**src/rtl/burst_phase_pkg.sv**
```systemverilog
// Shared types and constants for the burst phase accumulator.
// Optional dither build: PHASE_DITHER_EN.
package burst_phase_pkg;

    typedef enum logic [1:0] {
        IDLE  = 2'd0,
        RUN   = 2'd1,
        DRAIN = 2'd2
    } state_e;

    localparam int PHASE_W_DEF = 48;
    localparam int ADDR_W_DEF  = 14;
    localparam int CNT_W_DEF   = 20;

    // Fibonacci LFSR x^16 + x^14 + x^13 + x^11 + 1, shifting left.
    localparam logic [15:0] LFSR_SEED = 16'hACE1;
    localparam logic [15:0] LFSR_TAPS = 16'hB400;

endpackage

```
**src/rtl/phase_lfsr16.sv**
```systemverilog
// 16-bit Fibonacci LFSR used as address dither; only built with PHASE_DITHER_EN.
`ifdef PHASE_DITHER_EN
module phase_lfsr16
    import burst_phase_pkg::*;
(
    input  logic        clk_i,
    input  logic        seed_i,
    input  logic        adv_i,
    output logic [15:0] lfsr_o
);

    logic [15:0] lfsr_q, lfsr_d;

    // Step once per advancing cycle; feedback is the parity of the tap bits.
    always_comb begin
        lfsr_d = lfsr_q;
        if (adv_i)
            lfsr_d = {lfsr_q[14:0], ^(lfsr_q & LFSR_TAPS)};
    end

    // Seed load takes priority so every burst restart gets the same sequence.
    always_ff @(posedge clk_i) begin
        if (seed_i) lfsr_q <= LFSR_SEED;
        else        lfsr_q <= lfsr_d;
    end

    assign lfsr_o = lfsr_q;

endmodule
`endif

```
**src/rtl/burst_phase_accum.sv**
```systemverilog
// DDS phase accumulator for waveform bursts: finishes the current waveform
// cycle before stopping, reports and counts completed cycles.
// Optional address dither: PHASE_DITHER_EN.
module burst_phase_accum
    import burst_phase_pkg::*;
#(
    parameter int PHASE_W = PHASE_W_DEF,
    parameter int ADDR_W  = ADDR_W_DEF,
    parameter int CNT_W   = CNT_W_DEF
) (
    input  logic               Clock,
    input  logic               Reset,
    input  logic               Pulse_EN,
    input  logic               Pulse_Reset,
    input  logic [PHASE_W-1:0] Freq_Word,
    input  logic               Freq_Load,
    input  logic [PHASE_W-1:0] Start_Phase,
    output logic [ADDR_W-1:0]  Wave_Addr,
    output logic               Addr_Valid,
    output logic               Cycle_Done,
    output logic [CNT_W-1:0]   Cycle_Count
);

    localparam logic [CNT_W-1:0] CNT_ONE = {{(CNT_W-1){1'b0}}, 1'b1};

    state_e             state_q, state_d;
    logic [PHASE_W-1:0] acc_q, acc_d;
    logic [PHASE_W-1:0] freq_q, freq_d;
    logic               pend_q, pend_d;
    logic               done_q, done_d;
    logic [CNT_W-1:0]   cnt_q, cnt_d;
    logic [ADDR_W-1:0]  addr_q, addr_d;
    logic               vld_q, vld_d;

    logic [PHASE_W:0]   sum_w;
    logic               running;
    logic               carry;
    logic [PHASE_W-1:0] phase_w;

    assign running = (state_q != IDLE);
    assign sum_w   = {1'b0, acc_q} + {1'b0, freq_q};
    assign carry   = running & sum_w[PHASE_W];

`ifdef PHASE_DITHER_EN
    localparam int DITHER_LSB = PHASE_W - ADDR_W - 16;
    logic [15:0] lfsr_w;

    phase_lfsr16 u_lfsr (
        .clk_i  (Clock),
        .seed_i (Reset | Pulse_Reset),
        .adv_i  (running),
        .lfsr_o (lfsr_w)
    );

    // Dither sits just below the address bits; acc itself never sees it.
    assign phase_w = acc_q + Start_Phase
                   + ({{(PHASE_W-16){1'b0}}, lfsr_w} << DITHER_LSB);
`else
    assign phase_w = acc_q + Start_Phase;
`endif

    // State and datapath registers.
    always_ff @(posedge Clock) begin
        if (Reset) begin
            state_q <= IDLE;
            acc_q   <= '0;
            freq_q  <= '0;
            pend_q  <= 1'b0;
            done_q  <= 1'b0;
            cnt_q   <= '0;
            addr_q  <= '0;
            vld_q   <= 1'b0;
        end else begin
            state_q <= state_d;
            acc_q   <= acc_d;
            freq_q  <= freq_d;
            pend_q  <= pend_d;
            done_q  <= done_d;
            cnt_q   <= cnt_d;
            addr_q  <= addr_d;
            vld_q   <= vld_d;
        end
    end

    // Next state: accumulate, detect wraps, drain to the end of the cycle.
    always_comb begin
        state_d = state_q;
        acc_d   = acc_q;
        freq_d  = freq_q;
        pend_d  = pend_q;
        done_d  = 1'b0;
        cnt_d   = cnt_q;
        if (Pulse_Reset) begin
            // Restart wins over any wrap in the same cycle.
            state_d = IDLE;
            acc_d   = '0;
            cnt_d   = '0;
            pend_d  = 1'b0;
        end else begin
            case (state_q)
                IDLE: begin
                    acc_d  = '0;
                    freq_d = Freq_Word;
                    if (Pulse_EN) state_d = RUN;
                end
                RUN, DRAIN: begin
                    acc_d = sum_w[PHASE_W-1:0];
                    if (carry) begin
                        done_d = 1'b1;
                        if (cnt_q != '1) cnt_d = cnt_q + CNT_ONE;
                        if (pend_q) begin
                            freq_d = Freq_Word;
                            pend_d = 1'b0;
                        end
                        // A wrap with enable low ends the burst right here.
                        if (Pulse_EN) begin
                            state_d = RUN;
                        end else begin
                            state_d = IDLE;
                            acc_d   = '0;
                        end
                    end else if (Pulse_EN) begin
                        state_d = RUN;
                    end else if (state_q == DRAIN && freq_q == '0) begin
                        // Zero step would never wrap; stop without a done pulse.
                        state_d = IDLE;
                        acc_d   = '0;
                    end else begin
                        state_d = DRAIN;
                    end
                    // Lowest priority: a load seen on a wrap waits for the next one.
                    if (Freq_Load) pend_d = 1'b1;
                end
                default: state_d = IDLE;
            endcase
        end
    end

    // Outputs: address and valid are registered from the current acc/state.
    always_comb begin
        addr_d = phase_w[PHASE_W-1 -: ADDR_W];
        vld_d  = running;
    end

    assign Wave_Addr   = addr_q;
    assign Addr_Valid  = vld_q;
    assign Cycle_Done  = done_q;
    assign Cycle_Count = cnt_q;

endmodule

```
**config.mk**
```make
export PLATFORM = ihp-sg13g2
export DESIGN_NAME = burst_phase_accum
export DESIGN_NICKNAME = d
export VERILOG_FILES = /design/src/rtl/burst_phase_pkg.sv /design/src/rtl/phase_lfsr16.sv /design/src/rtl/burst_phase_accum.sv
export SDC_FILE = /design/constraint.sdc
export NUM_CORES = 1
export LEC_CHECK = 0
export BUFFER_PORTS_ARGS = -buffer_cell sg13g2_buf_1
export CAP_MARGIN = 10
export CORE_ASPECT_RATIO = 1.4
export CORE_MARGIN = 35
export CORE_UTILIZATION = 45
export CTS_BUF_LIST = sg13g2_buf_2 sg13g2_buf_4 sg13g2_buf_8
export CTS_CLUSTER_DIAMETER = 80
export DETAILED_ROUTE_END_ITERATION = 8
export PLACE_DENSITY_LB_ADDON = 0.05
export SLEW_MARGIN = 25
export SYNTH_ARGS = -nofsm -noshare
export SYNTH_HDL_FRONTEND = slang
export SYNTH_SLANG_ARGS = --single-unit
```
**constraint.sdc**
```tcl
create_clock -name Clock -period 3.5 [get_ports Clock]
set_input_delay 0.7 -clock Clock [delete_from_list [all_inputs] [get_ports Clock]]
set_output_delay 0.7 -clock Clock [all_outputs]
set_load 0.01 [all_outputs]
```
**ihp-sg13g2_excerpts/config.mk**
```make
# Excerpt of ihp-sg13g2/config.mk
# The design's config.mk overrides what is set with ?=.
export DONT_USE_CELLS += \
sg13g2_lgcp_1 \
sg13g2_sighold \
sg13g2_slgcp_1 \
sg13g2_dfrbp_2
export MIN_ROUTING_LAYER    ?= Metal2
export MAX_ROUTING_LAYER    ?= Metal5
```
**ihp-sg13g2_excerpts/tech.lef**
```lef
# Excerpt of ihp-sg13g2/lef/sg13g2_tech.lef
LAYER Metal2
  TYPE ROUTING ;
  DIRECTION VERTICAL ;
  PITCH 0.48 ;
  WIDTH 0.20 ;
END Metal2
LAYER Metal3
  TYPE ROUTING ;
  DIRECTION HORIZONTAL ;
  PITCH 0.42 ;
  WIDTH 0.20 ;
END Metal3
LAYER Metal4
  TYPE ROUTING ;
  DIRECTION VERTICAL ;
  PITCH 0.48 ;
  WIDTH 0.20 ;
END Metal4
LAYER Metal5
  TYPE ROUTING ;
  DIRECTION HORIZONTAL ;
  PITCH 0.42 ;
  WIDTH 0.20 ;
END Metal5
# Excerpt of ihp-sg13g2/lef/sg13g2_stdcell.lef
SITE CoreSite
  CLASS CORE ;
  SIZE 0.48 BY 3.78 ;
END CoreSite
```
**ihp-sg13g2_excerpts/setRC.tcl**
```tcl
# Excerpt of ihp-sg13g2/setRC.tcl
# Resistance in kohm and capacitance in pF, per um of wire. Final timing uses extracted values instead.
set_layer_rc -layer Metal2 -resistance 2.53519E-03 -capacitance 1.69121E-04
set_layer_rc -layer Metal3 -resistance 1.54329E-03 -capacitance 1.82832E-04
set_layer_rc -layer Metal4 -resistance 6.31424E-04 -capacitance 1.66454E-04
set_layer_rc -layer Metal5 -resistance 6.84051E-04 -capacitance 8.57431E-05
set_wire_rc -signal -resistance 2.07259E-03 -capacitance 1.73072E-04
set_wire_rc -clock -resistance 2.48603E-03 -capacitance 1.44812E-04
```
**ihp-sg13g2_excerpts/cells.lib**
```liberty
/* Excerpt of the cell library that the flow read, with its values unchanged. It holds, for a
   selection of cell families, the type with the most total area after synthesis of the first run.
   It also covers part of the worst setup path after synthesis of the first run. Some of that path's
   arcs have their delay table, in full. Where several tables fit an arc's edges, the slowest sets
   its delay; tables that set no delay on this path are left out. Other cells, attributes and tables
   are omitted. */
/* ihp-sg13g2/lib/sg13g2_stdcell_typ_1p20V_25C.lib */
library (sg13g2_stdcell_typ_1p20V_25C) {
  delay_model : table_lookup;
  capacitive_load_unit (1,pf);
  leakage_power_unit : "1pW";
  time_unit : "1ns";
  voltage_unit : "1V";
  input_threshold_pct_fall : 50;
  input_threshold_pct_rise : 50;
  nom_temperature : 25;
  nom_voltage : 1.2;
  output_threshold_pct_fall : 50;
  output_threshold_pct_rise : 50;
  slew_lower_threshold_pct_fall : 20;
  slew_lower_threshold_pct_rise : 20;
  slew_upper_threshold_pct_fall : 80;
  slew_upper_threshold_pct_rise : 80;
  operating_conditions (sg13g2_stdcell_typ_1p20V_25C) {
    process : 1;
    temperature : 25;
    voltage : 1.2;
  }
  lu_table_template (TIMING_DELAY_7x7ds1) {
    variable_1 : input_net_transition;
    variable_2 : total_output_net_capacitance;
  }
  cell (sg13g2_a21oi_1) {
    area : 9.072;
    cell_leakage_power : 114.477;
    pin (Y) {
      direction : "output";
      function : "!((A1*A2)+B1)";
    }
    pin (A1) {
      direction : "input";
      capacitance : 0.00301392;
    }
    pin (A2) {
      direction : "input";
      capacitance : 0.00304949;
    }
    pin (B1) {
      direction : "input";
      capacitance : 0.00287829;
    }
  }
  cell (sg13g2_and3_1) {
    area : 12.7008;
    pin (X) {
      direction : "output";
      function : "(A*B*C)";
      timing () {
        related_pin : "A";
        timing_sense : positive_unate;
        timing_type : combinational;
        cell_fall (TIMING_DELAY_7x7ds1) {
          index_1 ("0.0186, 0.0966, 0.174, 0.3294, 0.6408, 1.263, 2.5074");
          index_2 ("0.001, 0.0234, 0.039, 0.0648, 0.108, 0.18, 0.3");
          values ( \
            "0.0603311, 0.11736, 0.152359, 0.209954, 0.305861, 0.465554, 0.731839", \
            "0.0950463, 0.153547, 0.18865, 0.246168, 0.342223, 0.501956, 0.768754", \
            "0.117302, 0.177467, 0.212699, 0.270265, 0.366204, 0.526106, 0.792165", \
            "0.148083, 0.212674, 0.248002, 0.305694, 0.401699, 0.561547, 0.82798", \
            "0.188985, 0.262033, 0.298036, 0.355207, 0.450967, 0.610199, 0.876677", \
            "0.238122, 0.325056, 0.362373, 0.420243, 0.516256, 0.675306, 0.940994", \
            "0.29496, 0.403625, 0.446033, 0.507632, 0.604822, 0.764567, 1.03049" \
          );
        }
      }
    }
    pin (A) {
      direction : "input";
      capacitance : 0.00253572;
    }
    pin (B) {
      direction : "input";
      capacitance : 0.00251441;
    }
    pin (C) {
      direction : "input";
      capacitance : 0.00252248;
    }
  }
  cell (sg13g2_dfrbpq_1) {
    area : 48.9888;
    cell_leakage_power : 510.516;
    pin (Q) {
      direction : "output";
      function : "IQ";
    }
    pin (CLK) {
      direction : "input";
      capacitance : 0.00276968;
    }
    pin (D) {
      direction : "input";
      capacitance : 0.00141962;
    }
    pin (RESET_B) {
      direction : "input";
      capacitance : 0.00508666;
    }
    ff (IQ,IQN) {
      clear : "RESET_B'";
      clocked_on : "CLK";
      next_state : "D";
    }
  }
  cell (sg13g2_nor2_1) {
    area : 7.2576;
    cell_leakage_power : 82.9235;
    pin (Y) {
      direction : "output";
      function : "!(A+B)";
    }
    pin (A) {
      direction : "input";
      capacitance : 0.00304068;
    }
    pin (B) {
      direction : "input";
      capacitance : 0.00291906;
    }
  }
  cell (sg13g2_o21ai_1) {
    area : 9.072;
    cell_leakage_power : 126.64;
    pin (Y) {
      direction : "output";
      function : "!((A1+A2)*B1)";
      timing () {
        related_pin : "B1";
        timing_sense : negative_unate;
        timing_type : combinational;
        when : "(!A1 * A2)";
        cell_fall (TIMING_DELAY_7x7ds1) {
          index_1 ("0.0186, 0.0966, 0.174, 0.3294, 0.6408, 1.263, 2.5074");
          index_2 ("0.001, 0.0234, 0.039, 0.0648, 0.108, 0.18, 0.3");
          values ( \
            "0.0305325, 0.125421, 0.189685, 0.295857, 0.473533, 0.769475, 1.2627", \
            "0.0513187, 0.164905, 0.230136, 0.336448, 0.514298, 0.81075, 1.30396", \
            "0.0623565, 0.198658, 0.268314, 0.376429, 0.554242, 0.850408, 1.34397", \
            "0.0764785, 0.250706, 0.332275, 0.450627, 0.633447, 0.929889, 1.42266", \
            "0.0946925, 0.325776, 0.429484, 0.57201, 0.778373, 1.08925, 1.58432", \
            "0.116567, 0.429012, 0.565673, 0.750947, 1.00547, 1.36629, 1.89842", \
            "0.139551, 0.558188, 0.747135, 0.995308, 1.33004, 1.78661, 2.42144" \
          );
        }
      }
    }
    pin (A1) {
      direction : "input";
      capacitance : 0.00337155;
    }
    pin (A2) {
      direction : "input";
      capacitance : 0.0033406;
    }
    pin (B1) {
      direction : "input";
      capacitance : 0.00320963;
    }
  }
  cell (sg13g2_or4_1) {
    area : 14.5152;
    pin (X) {
      direction : "output";
      function : "(A+B+C+D)";
      timing () {
        related_pin : "B";
        timing_sense : positive_unate;
        timing_type : combinational;
        cell_fall (TIMING_DELAY_7x7ds1) {
          index_1 ("0.0186, 0.0966, 0.174, 0.3294, 0.6408, 1.263, 2.5074");
          index_2 ("0.001, 0.0234, 0.039, 0.0648, 0.108, 0.18, 0.3");
          values ( \
            "0.181325, 0.268258, 0.309495, 0.371542, 0.469797, 0.630878, 0.897487", \
            "0.207851, 0.294941, 0.336359, 0.39829, 0.496781, 0.65741, 0.924235", \
            "0.227657, 0.315357, 0.35701, 0.419156, 0.517663, 0.678368, 0.945088", \
            "0.258387, 0.349032, 0.391333, 0.45422, 0.553224, 0.714335, 0.981001", \
            "0.302247, 0.398725, 0.442148, 0.507058, 0.606433, 0.768389, 1.03559", \
            "0.357029, 0.466293, 0.512459, 0.57855, 0.680087, 0.842298, 1.10993", \
            "0.432133, 0.563084, 0.615348, 0.686853, 0.790873, 0.955316, 1.22272" \
          );
        }
      }
    }
    pin (A) {
      direction : "input";
      capacitance : 0.00258785;
    }
    pin (B) {
      direction : "input";
      capacitance : 0.00249715;
    }
    pin (C) {
      direction : "input";
      capacitance : 0.00246439;
    }
    pin (D) {
      direction : "input";
      capacitance : 0.00238229;
    }
  }
}
```
# ---- Cells and area after synthesis of the first run, for the excerpt's cell types
# cell_type n area_um2
set synth_cell_usage {}
lappend synth_cell_usage {dfrbpq_1 135 6613.5}
lappend synth_cell_usage {nor2_1 189 1371.7}
lappend synth_cell_usage {o21ai_1 127 1152.1}
lappend synth_cell_usage {a21oi_1 124 1124.9}
lappend synth_cell_usage {and3_1 12 152.4}
lappend synth_cell_usage {or4_1 6 87.1}
lappend synth_cell_usage {{types not in the excerpt (33)} 854 8864.7}
lappend synth_cell_usage {{all cells} 1447 19366.5}

# ---- Worst setup path after synthesis of the first run, arc by arc
# No wires, ideal clock.
dict set report synth_path_start {
  path_type {input to register}
  input_arrival_ns 0.7000
}
# cell_type arc edges input_slew_ns fanout load_pF arc_delay_ns
set synth_path_arcs {}
lappend synth_path_arcs {nor2_1 B->Y fall->rise 0.0000 3 0.0086 0.0736}
lappend synth_path_arcs {nor4_1 B->Y rise->fall 0.0890 1 0.0025 0.0640}
lappend synth_path_arcs {or4_1 B->X fall->fall 0.0393 1 0.0029 0.1959}
lappend synth_path_arcs {a221oi_1 B1->Y fall->rise 0.0419 3 0.0096 0.1810}
lappend synth_path_arcs {o21ai_1 A2->Y rise->fall 0.1881 1 0.0059 0.1039}
lappend synth_path_arcs {a21oi_2 A1->Y fall->rise 0.0650 3 0.0096 0.0838}
lappend synth_path_arcs {a21oi_1 A2->Y rise->fall 0.0715 2 0.0058 0.0846}
lappend synth_path_arcs {o21ai_1 A1->Y fall->rise 0.0592 3 0.0119 0.1592}
lappend synth_path_arcs {o21ai_1 B1->Y rise->fall 0.1540 1 0.0025 0.0685}
lappend synth_path_arcs {and3_1 A->X fall->fall 0.0514 1 0.0022 0.0781}
lappend synth_path_arcs {buf_1 A->X fall->fall 0.0206 4 0.0142 0.0862}
lappend synth_path_arcs {a21o_1 A1->X fall->fall 0.0531 2 0.0087 0.1272}
lappend synth_path_arcs {o21ai_1 B1->Y fall->rise 0.0442 1 0.0033 0.0426}
lappend synth_path_arcs {o21ai_1 B1->Y rise->fall 0.0738 4 0.0145 0.1105}
lappend synth_path_arcs {a221oi_1 A2->Y fall->rise 0.1062 4 0.0153 0.2796}
lappend synth_path_arcs {nand2b_1 B->Y rise->fall 0.2576 1 0.0030 0.0980}
lappend synth_path_arcs {a21oi_1 A2->Y fall->rise 0.0599 1 0.0056 0.0978}
lappend synth_path_arcs {xnor2_1 A->Y rise->rise 0.0788 1 0.0030 0.1029}
lappend synth_path_arcs {nor2_1 B->Y rise->fall 0.0650 1 0.0014 0.0359}
dict set report synth_capture {
  t_arrival_ns 2.7733
  required_ns 3.3762
  setup_slack_ns 0.6030
}

==> results.json, run 1 <==
{
  "clk_latency_ns": 0.31,
  "grt_max_degree": 17,
  "place_inst": 1699,
  "yosys_register_bits": 135,
  "pin_count": 137,
  "p_int_uw": 3290,
  "dpl.hpwl_um": 36500,
  "syn_inst": 1447,
  "drtAntennaViolNets": 0,
  "cp.required_ns": 3.68,
  "n_antenna_cell": 0,
  "synth-seq-area-share_pct": 34.1,
  "drive_gt1_share_pct": 4.33,
  "rr_worst_depth": 20,
  "synthFlopType": "dfrbpq_1",
  "hold_viol_final": 0,
  "rsz0062_at_grt": "false",
  "ctsRootBufferMaster": "buf_8",
  "hold_depth": 2,
  "tap_cells": 0,
  "synth_warnings": 1,
  "crit_fanout": 8,
  "areaGrowthSynthToFinish_pct": 12.9,
  "period_share_pct": 89.4,
  "hold_path.class": "reg2reg",
  "wl_um": 45200,
  "max_freq_ghz": 0.320,
  "route.detailed.drc": 0,
  "fp.coreArea_sq_um": 42400,
  "synth_compound_area_share_pct": 19.1,
  "cts_resized": 0,
  "tns_ns": 0,
  "grt_pass1_wl_um": 68300,
  "ctsLongestPathBuffers": 3,
  "switchingPower_uw": 766,
  "maxCapViolations": 0,
  "wl_metal3_um": 18700,
  "overflow": 0,
  "io_buffers": 136,
  "highest-signal-layer": "Metal4",
  "synth.avg_cell_area_sq_um": 13.4,
  "grt.total_usage_pct": 7.59,
  "critPathKind": "reg2reg",
  "final_util_pct": 51.6,
  "viasPerCell": 5.90,
  "path_clk_slew_ns": 0.02,
  "wl_metal2_um": 25200,
  "num_rows": 64,
  "dr.pass1.iters": 4,
  "slew_viol_final": 0,
  "drtIter0Drc": 606,
  "endpoint_kind": "flip-flop",
  "outcome": "complete, but fails checks",
  "power_density_nw_per_um2": 186,
  "tightest_slew_ns": 0.365,
  "synthSimpleGateAreaFrac_pct": 27.9,
  "cts_max_level": 5,
  "wire_per_inst_um": 25.7,
  "ys_types": 39,
  "synth_comb_area_leader": "simple AND/OR/NAND/NOR gates",
  "initial_utilization_pct": 45.7,
  "pwr-share-seq_pct": 53.7,
  "start_kind": "flip-flop",
  "die_w_um": 245,
  "nFillCells": 2580,
  "cts_sinks": 135,
  "ir_worst_vdd_v": 0.00617,
  "vias": 10400,
  "cts_made_buffers": 49,
  "die_area_sq_um": 77400,
  "grt_antenna_before_repair": 0,
  "synth_mux_area_share_pct": 0,
  "p_leak_uw": 1.36,
  "finalSetupViolations": 0,
  "grt_pass1_vias": 9943,
  "cts_tree": "built",
  "gp_congestion": 0.518,
  "drv_fanout": 1,
  "synth-xor-area-share_pct": 8.99,
  "combPwrFrac_pct": 7.4,
  "fin_nets": 1852,
  "violations": "fanout limit",
  "fp.dieH_um": 315,
  "synth_area_sq_um": 19400,
  "power_frac_clock_pct": 38.9,
  "switching_share_pct": 18.9,
  "fin_crit_ns": 3.13,
  "cp.arrival_ns": 3.31,
  "metal4_length_um": 1230,
  "stdcell_count": 1756,
  "finClkSkew_ns": 0.0131,
  "slew_headroom_pct": 85.4
}
[cell usage after synthesis, types with 2 or more instances]
cell	count	share of area, %
and3_1	12	0.79
buf_1	76	2.8
or2_1	35	1.6
and2_1	63	3.0
nor3_1	23	1.1
nand4_1	21	1.2
inv_1	58	1.6
or3_1	5	0.33
nand2b_1	51	2.4
buf_8	9	1.1
nor3_2	2	0.17
o21ai_1	127	5.9
xnor2_1	67	5.0
dfrbpq_1	135	34
xor2_1	53	4.0
buf_16	4	0.94
buf_4	31	2.3
nor2b_1	37	1.7
a21oi_1	124	5.8
and4_1	7	0.52
nor2_1	189	7.1
a221oi_1	27	2.0
nor4_1	26	1.5
nand3_1	35	1.6
a22oi_1	59	3.3
nand2_1	106	4.0
buf_2	18	0.84
nand2_2	4	0.22
a21o_1	24	1.6
or4_1	6	0.45
a21oi_2	5	0.37
[worst max-delay path, stage by stage, from the launching register on]
cell	delay [ns]
dfrbpq_1	0.24
nand2_2	0.09
a221oi_1	0.20
or3_1	0.18
a221oi_1	0.09
buf_2	0.11
a221oi_1	0.21
and2_1	0.15
a21o_2	0.15
a21oi_2	0.10
a21oi_2	0.11
o21ai_1	0.10
nand2_2	0.07
o21ai_1	0.08
a22oi_1	0.16
nand2_1	0.14
a21oi_1	0.27
buf_1	0.23
nand3_1	0.13
xor2_1	0.12
nor2_1	0.07
[what timing repair did]
item | CTS | global route
endpoints found under the setup margin | 0 | 6
setup buffers | 0 | 1
hold buffers | 0 | 0
[path summary, 6_finish.rpt]
| check | startpoint | endpoint | slack, ns |
|---|---|---|---|
| worst max-delay path | freq_q[1]$_SDFFE_PP0P_ | Cycle_Count[10]$_SDFFE_PP0P_ | 0.37 |
| worst min-delay path | Cycle_Count[19]$_SDFFE_PP0P_ | Cycle_Count[19]$_SDFFE_PP0P_ | 0.29 |
| worst max register to register | freq_q[1]$_SDFFE_PP0P_ | Cycle_Count[10]$_SDFFE_PP0P_ | 0.37 |
| worst min register to register | Cycle_Count[19]$_SDFFE_PP0P_ | Cycle_Count[19]$_SDFFE_PP0P_ | 0.29 |
[power groups by stage]
stage | sequential (uW) | combinational, uW | clock [uW]
after detailed placement | 2200 | 299 | 0
after global routing | 2180 | 339 | 1680
after floorplan | 2170 | 243 | 0
after CTS | 2180 | 301 | 1610
after global placement | 2200 | 297 | 0
final | 2180 | 301 | 1580
[layer usage]
layer | global-route usage (%) | vias to the layer above
Metal3 | 11.3 | 213
Metal4 | 0.0614 | 0
Metal2 | 20.0 | 4660
Metal1 | - | 5479
Metal5 | 0 | -
[cell usage in the layout, fill, tap and decap left out, types with 2 or more instances in the layout]
master,instances
a21o_1,24
buf_8,50
o21ai_1,127
nor4_1,26
nand2_2,4
nand2_1,106
buf_1,247
nor3_1,23
nand2b_1,51
nor2b_1,37
and2_1,63
dfrbpq_1,135
nand3_1,35
a22oi_1,59
or4_1,6
and3_1,12
nor3_2,2
inv_1,65
tiehi,135
or3_1,5
nand4_1,21
a221oi_1,27
buf_2,9
or2_1,35
nor2_1,189
xor2_1,53
xnor2_1,67
and4_1,7
a21oi_2,5
a21oi_1,124
[area by class of cell]
cell class / count / area [sq um] / area share (%)
timing repair buffer: 258 / 1910 / 8.74
multi-input combinational: 1113 / 10900 / 49.6
inverter: 59 / 323 / 1.48
clock inverter: 7 / 38.1 / 0.174
tie: 135 / 980 / 4.48
sequential: 135 / 6610 / 30.2
clock buffer: 49 / 1160 / 5.28
[registers in the layout, summed over array words and instances (netlist names)]
name / count
pend_q: 1
freq_q: 48
acc_q: 48
Wave_Addr: 14
state_q: 2
Cycle_Count: 20
Cycle_Done: 1
Addr_Valid: 1
[kinds of logic (layout without fill, tap and decap cells)]
family          count (synthesis)  count (layout)
flops                         135             135
other cells                     1             135
compound gates                367             367
simple gates                  626             626
buf+inv                       198             373
xor+xnor                      120             120
[stage by stage]
step           setup slack, ns  area (sq um)  total power (uW)  hold WS, ns
2_1_floorplan            0.603         20300              2410        0.280
3_3_place_gp             0.324         20700              2490        0.283
3_5_place_dp             0.310         20700              2490        0.288
4_1_cts                  0.309         21900              4090        0.295
5_1_grt                 0.0858         21900              4200        0.317
6_report                 0.371         21900              4060        0.294
No activity file was read; power rests on OpenSTA's default activity.
==> run 2, diff against run 1 <==
==> constraint.sdc (replaced) <==
create_clock -name Clock -period 3.5 [get_ports Clock]
set_input_delay 0.35 -clock Clock [delete_from_list [all_inputs] [get_ports Clock]]
set_output_delay 0.35 -clock Clock [all_outputs]
set_load 0.01 [all_outputs]
==> run 2 against run 1 <==
  * The run still ends with fanout limit unresolved
  * Clock power hardly changed
  * Flip-flop and latch count unchanged
  * Sequential share of layout area is 0.15 points higher
  * Worst hold slack got worse by 0.087 ns
  * Global-route usage is 0.10 points lower
  * Clock skew decreased by 0.0042 ns
  * Via count decreased by 1.0%
  * Sequential power about the same
  * Critical path depth increased by 2
  * Critical endpoint is now acc_q[19]$_SDFFE_PP0P_
==> results.json, run 2 (synthesis gave the netlist of run 1 again) <==
{
  "wl_metal3_um": 18500,
  "clk_latency_ns": 0.31,
  "p_int_uw": 3290,
  "cp.required_ns": 3.68,
  "vias": 10200,
  "cts_max_level": 5,
  "violations": "fanout limit",
  "ctsRootBufferMaster": "buf_8",
  "multiInputGateArea_sq_um": 10900,
  "rr_worst_depth": 22,
  "crit_start": "acc_q[2]$_SDFFE_PP0P_",
  "slew_headroom_pct": 87.2,
  "areaGrowthSynthToFinish_pct": 12.4,
  "tns_ns": 0,
  "p_leak_uw": 1.35,
  "start_kind": "flip-flop",
  "gp_congestion": 0.515,
  "cts_made_buffers": 49,
  "post-place-ws_ns": 0.226,
  "ir_worst_vdd_v": 0.0111,
  "initial_utilization_pct": 45.7,
  "maxCapViolations": 0,
  "drive_gt1_share_pct": 4.13,
  "metal4_length_um": 1450,
  "wire_per_inst_um": 25.4,
  "hold_path.class": "in2reg",
  "route.detailed.drc": 0,
  "power_density_nw_per_um2": 186,
  "num_rows": 64,
  "wl_um": 44300,
  "finClkSkew_ns": 0.00888,
  "critPathKind": "reg2reg",
  "viasPerCell": 5.87,
  "combPwrFrac_pct": 7.3,
  "switchingPower_uw": 753,
  "regArea_sq_um": 6610,
  "holdWs_ns": 0.207,
  "tightest_slew_ns": 0.322,
  "dpl.hpwl_um": 36100,
  "max_freq_ghz": 0.319,
  "grt_max_degree": 17,
  "fp.dieH_um": 315,
  "io_buffers": 136,
  "n_antenna_cell": 0,
  "fp.coreArea_sq_um": 42400,
  "grt_pass1_vias": 10000,
  "cp.arrival_ns": 3.32,
  "final_common_cell": "buf_1",
  "ctsLongestPathBuffers": 3,
  "cts_hold_buf": 0,
  "rsz0062_at_grt": "false",
  "switching_share_pct": 18.6,
  "die_area_sq_um": 77400,
  "grt_antenna_before_repair": 0,
  "fin_crit_ns": 3.14,
  "cts_tree": "built",
  "die_w_um": 245,
  "pin_count": 137,
  "pwr-share-seq_pct": 53.9,
  "r2r_slack_ns": 0.36,
  "nFillCells": 2657,
  "wl_metal2_um": 24300,
  "drtIter0Drc": 463,
  "outcome": "complete, but fails checks",
  "hold_viol_final": 0,
  "finalPower_uw": 4040,
  "grt_pass1_wl_um": 67900,
  "slew_viol_final": 0,
  "power_frac_clock_pct": 38.8,
  "worst_slack_ns": 0.361,
  "fin_nets": 1841,
  "mostFrequentLayoutCells": "buf_1 (241), nor2_1 (188), dfrbpq_1 (135), tiehi (135), o21ai_1 (127)",
  "finalSetupViolations": 0,
  "cts_sinks": 135,
  "drv_fanout": 1,
  "grt.total_usage_pct": 7.48,
  "drtAntennaViolNets": 0,
  "path_clk_slew_ns": 0.03,
  "dr.pass1.iters": 4,
  "overflow": 0,
  "crit_fanout": 8,
  "r2r_start": "acc_q[2]$_SDFFE_PP0P_",
  "r2r_end": "acc_q[19]$_SDFFE_PP0P_",
  "period_share_pct": 89.7,
  "endpoint_kind": "flip-flop",
  "worstSetupEndpoint": "acc_q[19]$_SDFFE_PP0P_",
  "tap_cells": 0
}
-- run 2: cell types whose count changed in the layout (fill, tap and decap cells not counted) --
| cell | delta |
|---|---|
| buf_1 | -6 |
| buf_2 | -3 |
| buf_4 | -1 |
| buf_8 | -1 |
| nor2_1 | -1 |
| nor2_2 | +1 |
-- run 2: worst min path at each step --
stage | start | endpoint | slack, ns | cells after the start
final | Freq_Word[47] | freq_q[47]$_SDFFE_PP0P_ | 0.21 | 3
after global placement | Cycle_Count[19]$_SDFFE_PP0P_ | Cycle_Count[19]$_SDFFE_PP0P_ | 0.28 | 2
after global routing | Freq_Word[46] | freq_q[46]$_SDFFE_PP0P_ | 0.16 | 3
after floorplan | pend_q$_SDFFE_PP0P_ | pend_q$_SDFFE_PP0P_ | 0.28 | 2
after CTS | Freq_Word[47] | freq_q[47]$_SDFFE_PP0P_ | 0.17 | 3
after detailed placement | Cycle_Count[19]$_SDFFE_PP0P_ | Cycle_Count[19]$_SDFFE_PP0P_ | 0.29 | 2
-- run 2: through the flow --
step	cells	cell area, sq um	utilization, %
floorplan	1581	20300	-
global placement	1687	20600	48.5
detailed placement	1687	20600	48.5
CTS	1743	21700	51.3
global route	1745	21800	51.4
finish	1745	21800	51.4
-- run 2: final cells by class --
class / instances / area share (%)
clock inverters: 7 / 0.175
multi-input cells: 1113 / 49.9
clock buffers: 49 / 5.31
repair buffers: 247 / 8.28
inverters: 59 / 1.48
flip-flops and latches: 135 / 30.4
tie cells: 135 / 4.50
-- run 2: worst max-delay path, stage by stage (launching register included) --
cell and delay, ns:
dfrbpq_1 0.17, buf_1 0.14, nand2_1 0.06, a221oi_1 0.09, or3_1 0.20, a221oi_1 0.14
buf_2 0.12, o21ai_1 0.09, a21o_1 0.16, a21o_2 0.16, a21oi_2 0.12, a21oi_2 0.11
o21ai_1 0.13, nand2_2 0.10, o21ai_1 0.13, a22oi_1 0.13, nand3b_1 0.15, and2_1 0.19
buf_1 0.18, buf_1 0.16, o21ai_1 0.12, a22oi_1 0.09, nor2_1 0.07
-- run 2: what timing repair did --
action | CTS | global route
setup endpoints to repair | 0 | 34
setup buffers | 0 | 2
resized for setup | 0 | 2
-- run 2: routing by layer --
metal   vias to the layer above  share of wire (%)  global-route usage [%]
Metal1                     5462                  -                       -
Metal4                        0                3.3                   0.162
Metal5                        -                  0                       0
Metal3                      209                 42                    11.4
Metal2                     4575                 55                    19.3
-- run 2: power groups by stage --
stage          Sequential (uW)  Clock (uW)  Combinational, uW
2_1_floorplan             2170           0                243
3_3_place_gp              2200           0                290
3_5_place_dp              2200           0                292
4_1_cts                   2180        1600                294
5_1_grt                   2180        1670                333
6_report                  2180        1570                293
==> run 3, diff against run 2 <==
- ABC_AREA: not set -> 1
- PLACE_DENSITY_LB_ADDON: 0.05 -> 0.1
==> run 3 against run 2 <==
  * The run still ends with fanout limit unresolved
  * Largest power group unchanged
  * Largest cell class unchanged
  * First-iteration DRC count down 1.7%
  * Critical endpoint is now freq_q[41]$_SDFFE_PP0P_
  * Wire length down 10%
  * Worst hold slack lost 0.012 ns
==> results.json, run 3 <==
{
  "overflow": 0,
  "outcome": "complete, but fails checks",
  "path_buf_inv": 2,
  "crit_family": "simple AND/OR/NAND/NOR gates",
  "cts_sinks": 135,
  "pwr-share-seq_pct": 53.5,
  "drv_fanout": 1,
  "slew_viol_final": 0,
  "yosys_register_bits": 135,
  "n_antenna_cell": 0,
  "cts_hold_buf": 0,
  "finClkSkew_ns": 0.00879,
  "path_common_cell": "nand2_2",
  "tap_cells": 0,
  "synthFlopType": "dfrbpq_1",
  "mostFrequentLayoutCells": "nand2_1 (394), inv_1 (236), nor2_1 (195)",
  "synth-seq-area-share_pct": 36.4,
  "drive_gt1_share_pct": 4.46,
  "switching_share_pct": 18.9,
  "cp.required_ns": 3.68,
  "dr.pass1.iters": 5,
  "tightest_slew_ns": 0.312,
  "fin_crit_ns": 3.16,
  "switchingPower_uw": 778,
  "grt_antenna_before_repair": 0,
  "power_density_nw_per_um2": 193,
  "cts_made_buffers": 49,
  "multiInputGateArea_sq_um": 9860,
  "yosys.area.top_type_share_pct": 36.4,
  "grt_pass1_wl_um": 62500,
  "ctsLongestPathBuffers": 3,
  "final_common_cell": "nand2_1",
  "finalSetupViolations": 0,
  "placedInstanceArea_sq_um": 20100,
  "power_frac_clock_pct": 37.9,
  "wl_um": 39700,
  "slew_headroom_pct": 87.6,
  "dpl.hpwl_um": 33300,
  "crit_fanout": 8,
  "viasPerCell": 5.15,
  "fin_nets": 2002,
  "num_rows": 62,
  "syn_inst": 1566,
  "final_area_sq_um": 21300,
  "period_share_pct": 90.4,
  "hold_path.class": "in2reg",
  "synth_warnings": 1,
  "cts_max_level": 5,
  "gp_congestion": 0.516,
  "ys_types": 27,
  "crit_start": "freq_q[0]$_SDFFE_PP0P_",
  "ctsRootBufferMaster": "buf_8",
  "r2r_start": "freq_q[0]$_SDFFE_PP0P_",
  "hold_viol_final": 0,
  "synth_top_area_cell": "dfrbpq_1",
  "combPwrFrac_pct": 8.5,
  "slowest_delay_ns": 0.23,
  "die_w_um": 240,
  "critPathKind": "reg2reg",
  "rsz0062_at_grt": "false",
  "route.detailed.drc": 0,
  "cts_setup_buffers": 0,
  "ir_worst_vdd_v": 0.00528,
  "fp.coreArea_sq_um": 39700,
  "vias": 9812,
  "start_kind": "flip-flop",
  "worstHoldStart": "Pulse_EN",
  "grt.total_usage_pct": 7.23,
  "synth.avg_cell_area_sq_um": 11.6,
  "fp.dieH_um": 308,
  "nFillCells": 2470,
  "die_area_sq_um": 73700,
  "tns_ns": 0,
  "grt_pass1_vias": 9786,
  "cts_tree": "built",
  "drtAntennaViolNets": 0,
  "path_clk_slew_ns": 0.03,
  "areaGrowthSynthToFinish_pct": 17.3,
  "clk_latency_ns": 0.31,
  "wire_per_inst_um": 20.8,
  "p_int_uw": 3330,
  "maxCapViolations": 0,
  "yosys.cell_count.top_type": "nand2_1",
  "synthTopCellsByCount": "nand2_1 (394), inv_1 (229), nor2_1 (195), dfrbpq_1 (135), a21oi_1 (133)",
  "cts_resized": 0,
  "grt_max_degree": 17,
  "regArea_sq_um": 6610,
  "initial_utilization_pct": 45.7,
  "endpoint_kind": "flip-flop",
  "ys_top_cells_by_area": "dfrbpq_1 (36%), nand2_1 (16%), nor2_1 (7.8%)",
  "pin_count": 137,
  "io_buffers": 136,
  "violations": "fanout limit",
  "p_leak_uw": 1.21,
  "crit_slowest_cell": "dfrbpq_1",
  "cp.arrival_ns": 3.34,
  "synth_area_sq_um": 18100,
  "drtIter0Drc": 455,
  "max_freq_ghz": 0.316
}
[run 3: final timing paths]
| kind | to | slack (ns) | cells past startpoint |
|---|---|---|---|
| setup / recovery | freq_q[41]$_SDFFE_PP0P_ | 0.34 | 39 |
| hold / removal | state_q[1]$_SDFFE_PP0P_ | 0.19 | 2 |
| setup reg to reg | freq_q[41]$_SDFFE_PP0P_ | 0.34 | 39 |
| hold reg to reg | Cycle_Count[19]$_SDFFE_PP0P_ | 0.31 | 2 |
[run 3: final cells by class]
| class | count | share of cell area (%) |
|---|---|---|
| inverters | 229 | 5.85 |
| clock inverters | 7 | 0.179 |
| clock buffers | 49 | 5.43 |
| multi-input cells | 1159 | 46.3 |
| repair buffers | 192 | 6.59 |
| tie cells | 135 | 4.60 |
| flip-flops and latches | 135 | 31.1 |
[run 3: through the flow]
stage	setup slack (ns)	hold WS, ns	utilization, %	power, uW	cells
2_1_floorplan	0.910	0.288	-	2450	1700
3_3_place_gp	0.385	0.297	50.6	2560	1850
3_5_place_dp	0.325	0.302	50.6	2560	1850
4_1_cts	0.301	0.179	53.6	4130	1906
5_1_grt	0.0119	0.163	53.6	4270	1906
6_report	0.336	0.194	53.6	4110	1906
[run 3: worst register-to-register path: cells and delay by family, from the launching register on]
| family | cells | stage delay [ns] |
|---|---|---|
| compound gates | 1 | 0.17 |
| buf+inv | 2 | 0.33 |
| flops | 1 | 0.23 |
| simple gates | 36 | 2.27 |
[run 3: layer usage]
| layer | up-vias | wire (um) | share of wire (%) | global-route usage [%] |
|---|---|---|---|---|
| Metal1 | 5535 | - | - | - |
| Metal2 | 4127 | 21800 | 55 | 18.4 |
| Metal3 | 150 | 16800 | 42 | 11.2 |
| Metal4 | 0 | 1140 | 2.9 | 0 |
| Metal5 | - | 0 | 0 | 0 |
[run 3: cell families (layout without fill, tap and decap cells)]
group | count (synthesis) | after routing | synth area share, %
AOI/OAI and AO/OA | 191 | 191 | 9.70
xor gates and xnor gates | 50 | 50 | 4.00
buffers and inverters | 271 | 477 | 9.20
DFF | 135 | 135 | 36.4
other | 1 | 135 | 0.0400
and+or+nand+nor | 918 | 918 | 40.6
[run 3: power groups by stage]
stage                     clock network, uW  registers (uW)  logic (uW)
after detailed placement                  0            2220         348
final                                  1560            2200         351
after global routing                   1660            2200         403
after global placement                    0            2210         345
after CTS                              1590            2200         350
after floorplan                           0            2200         258
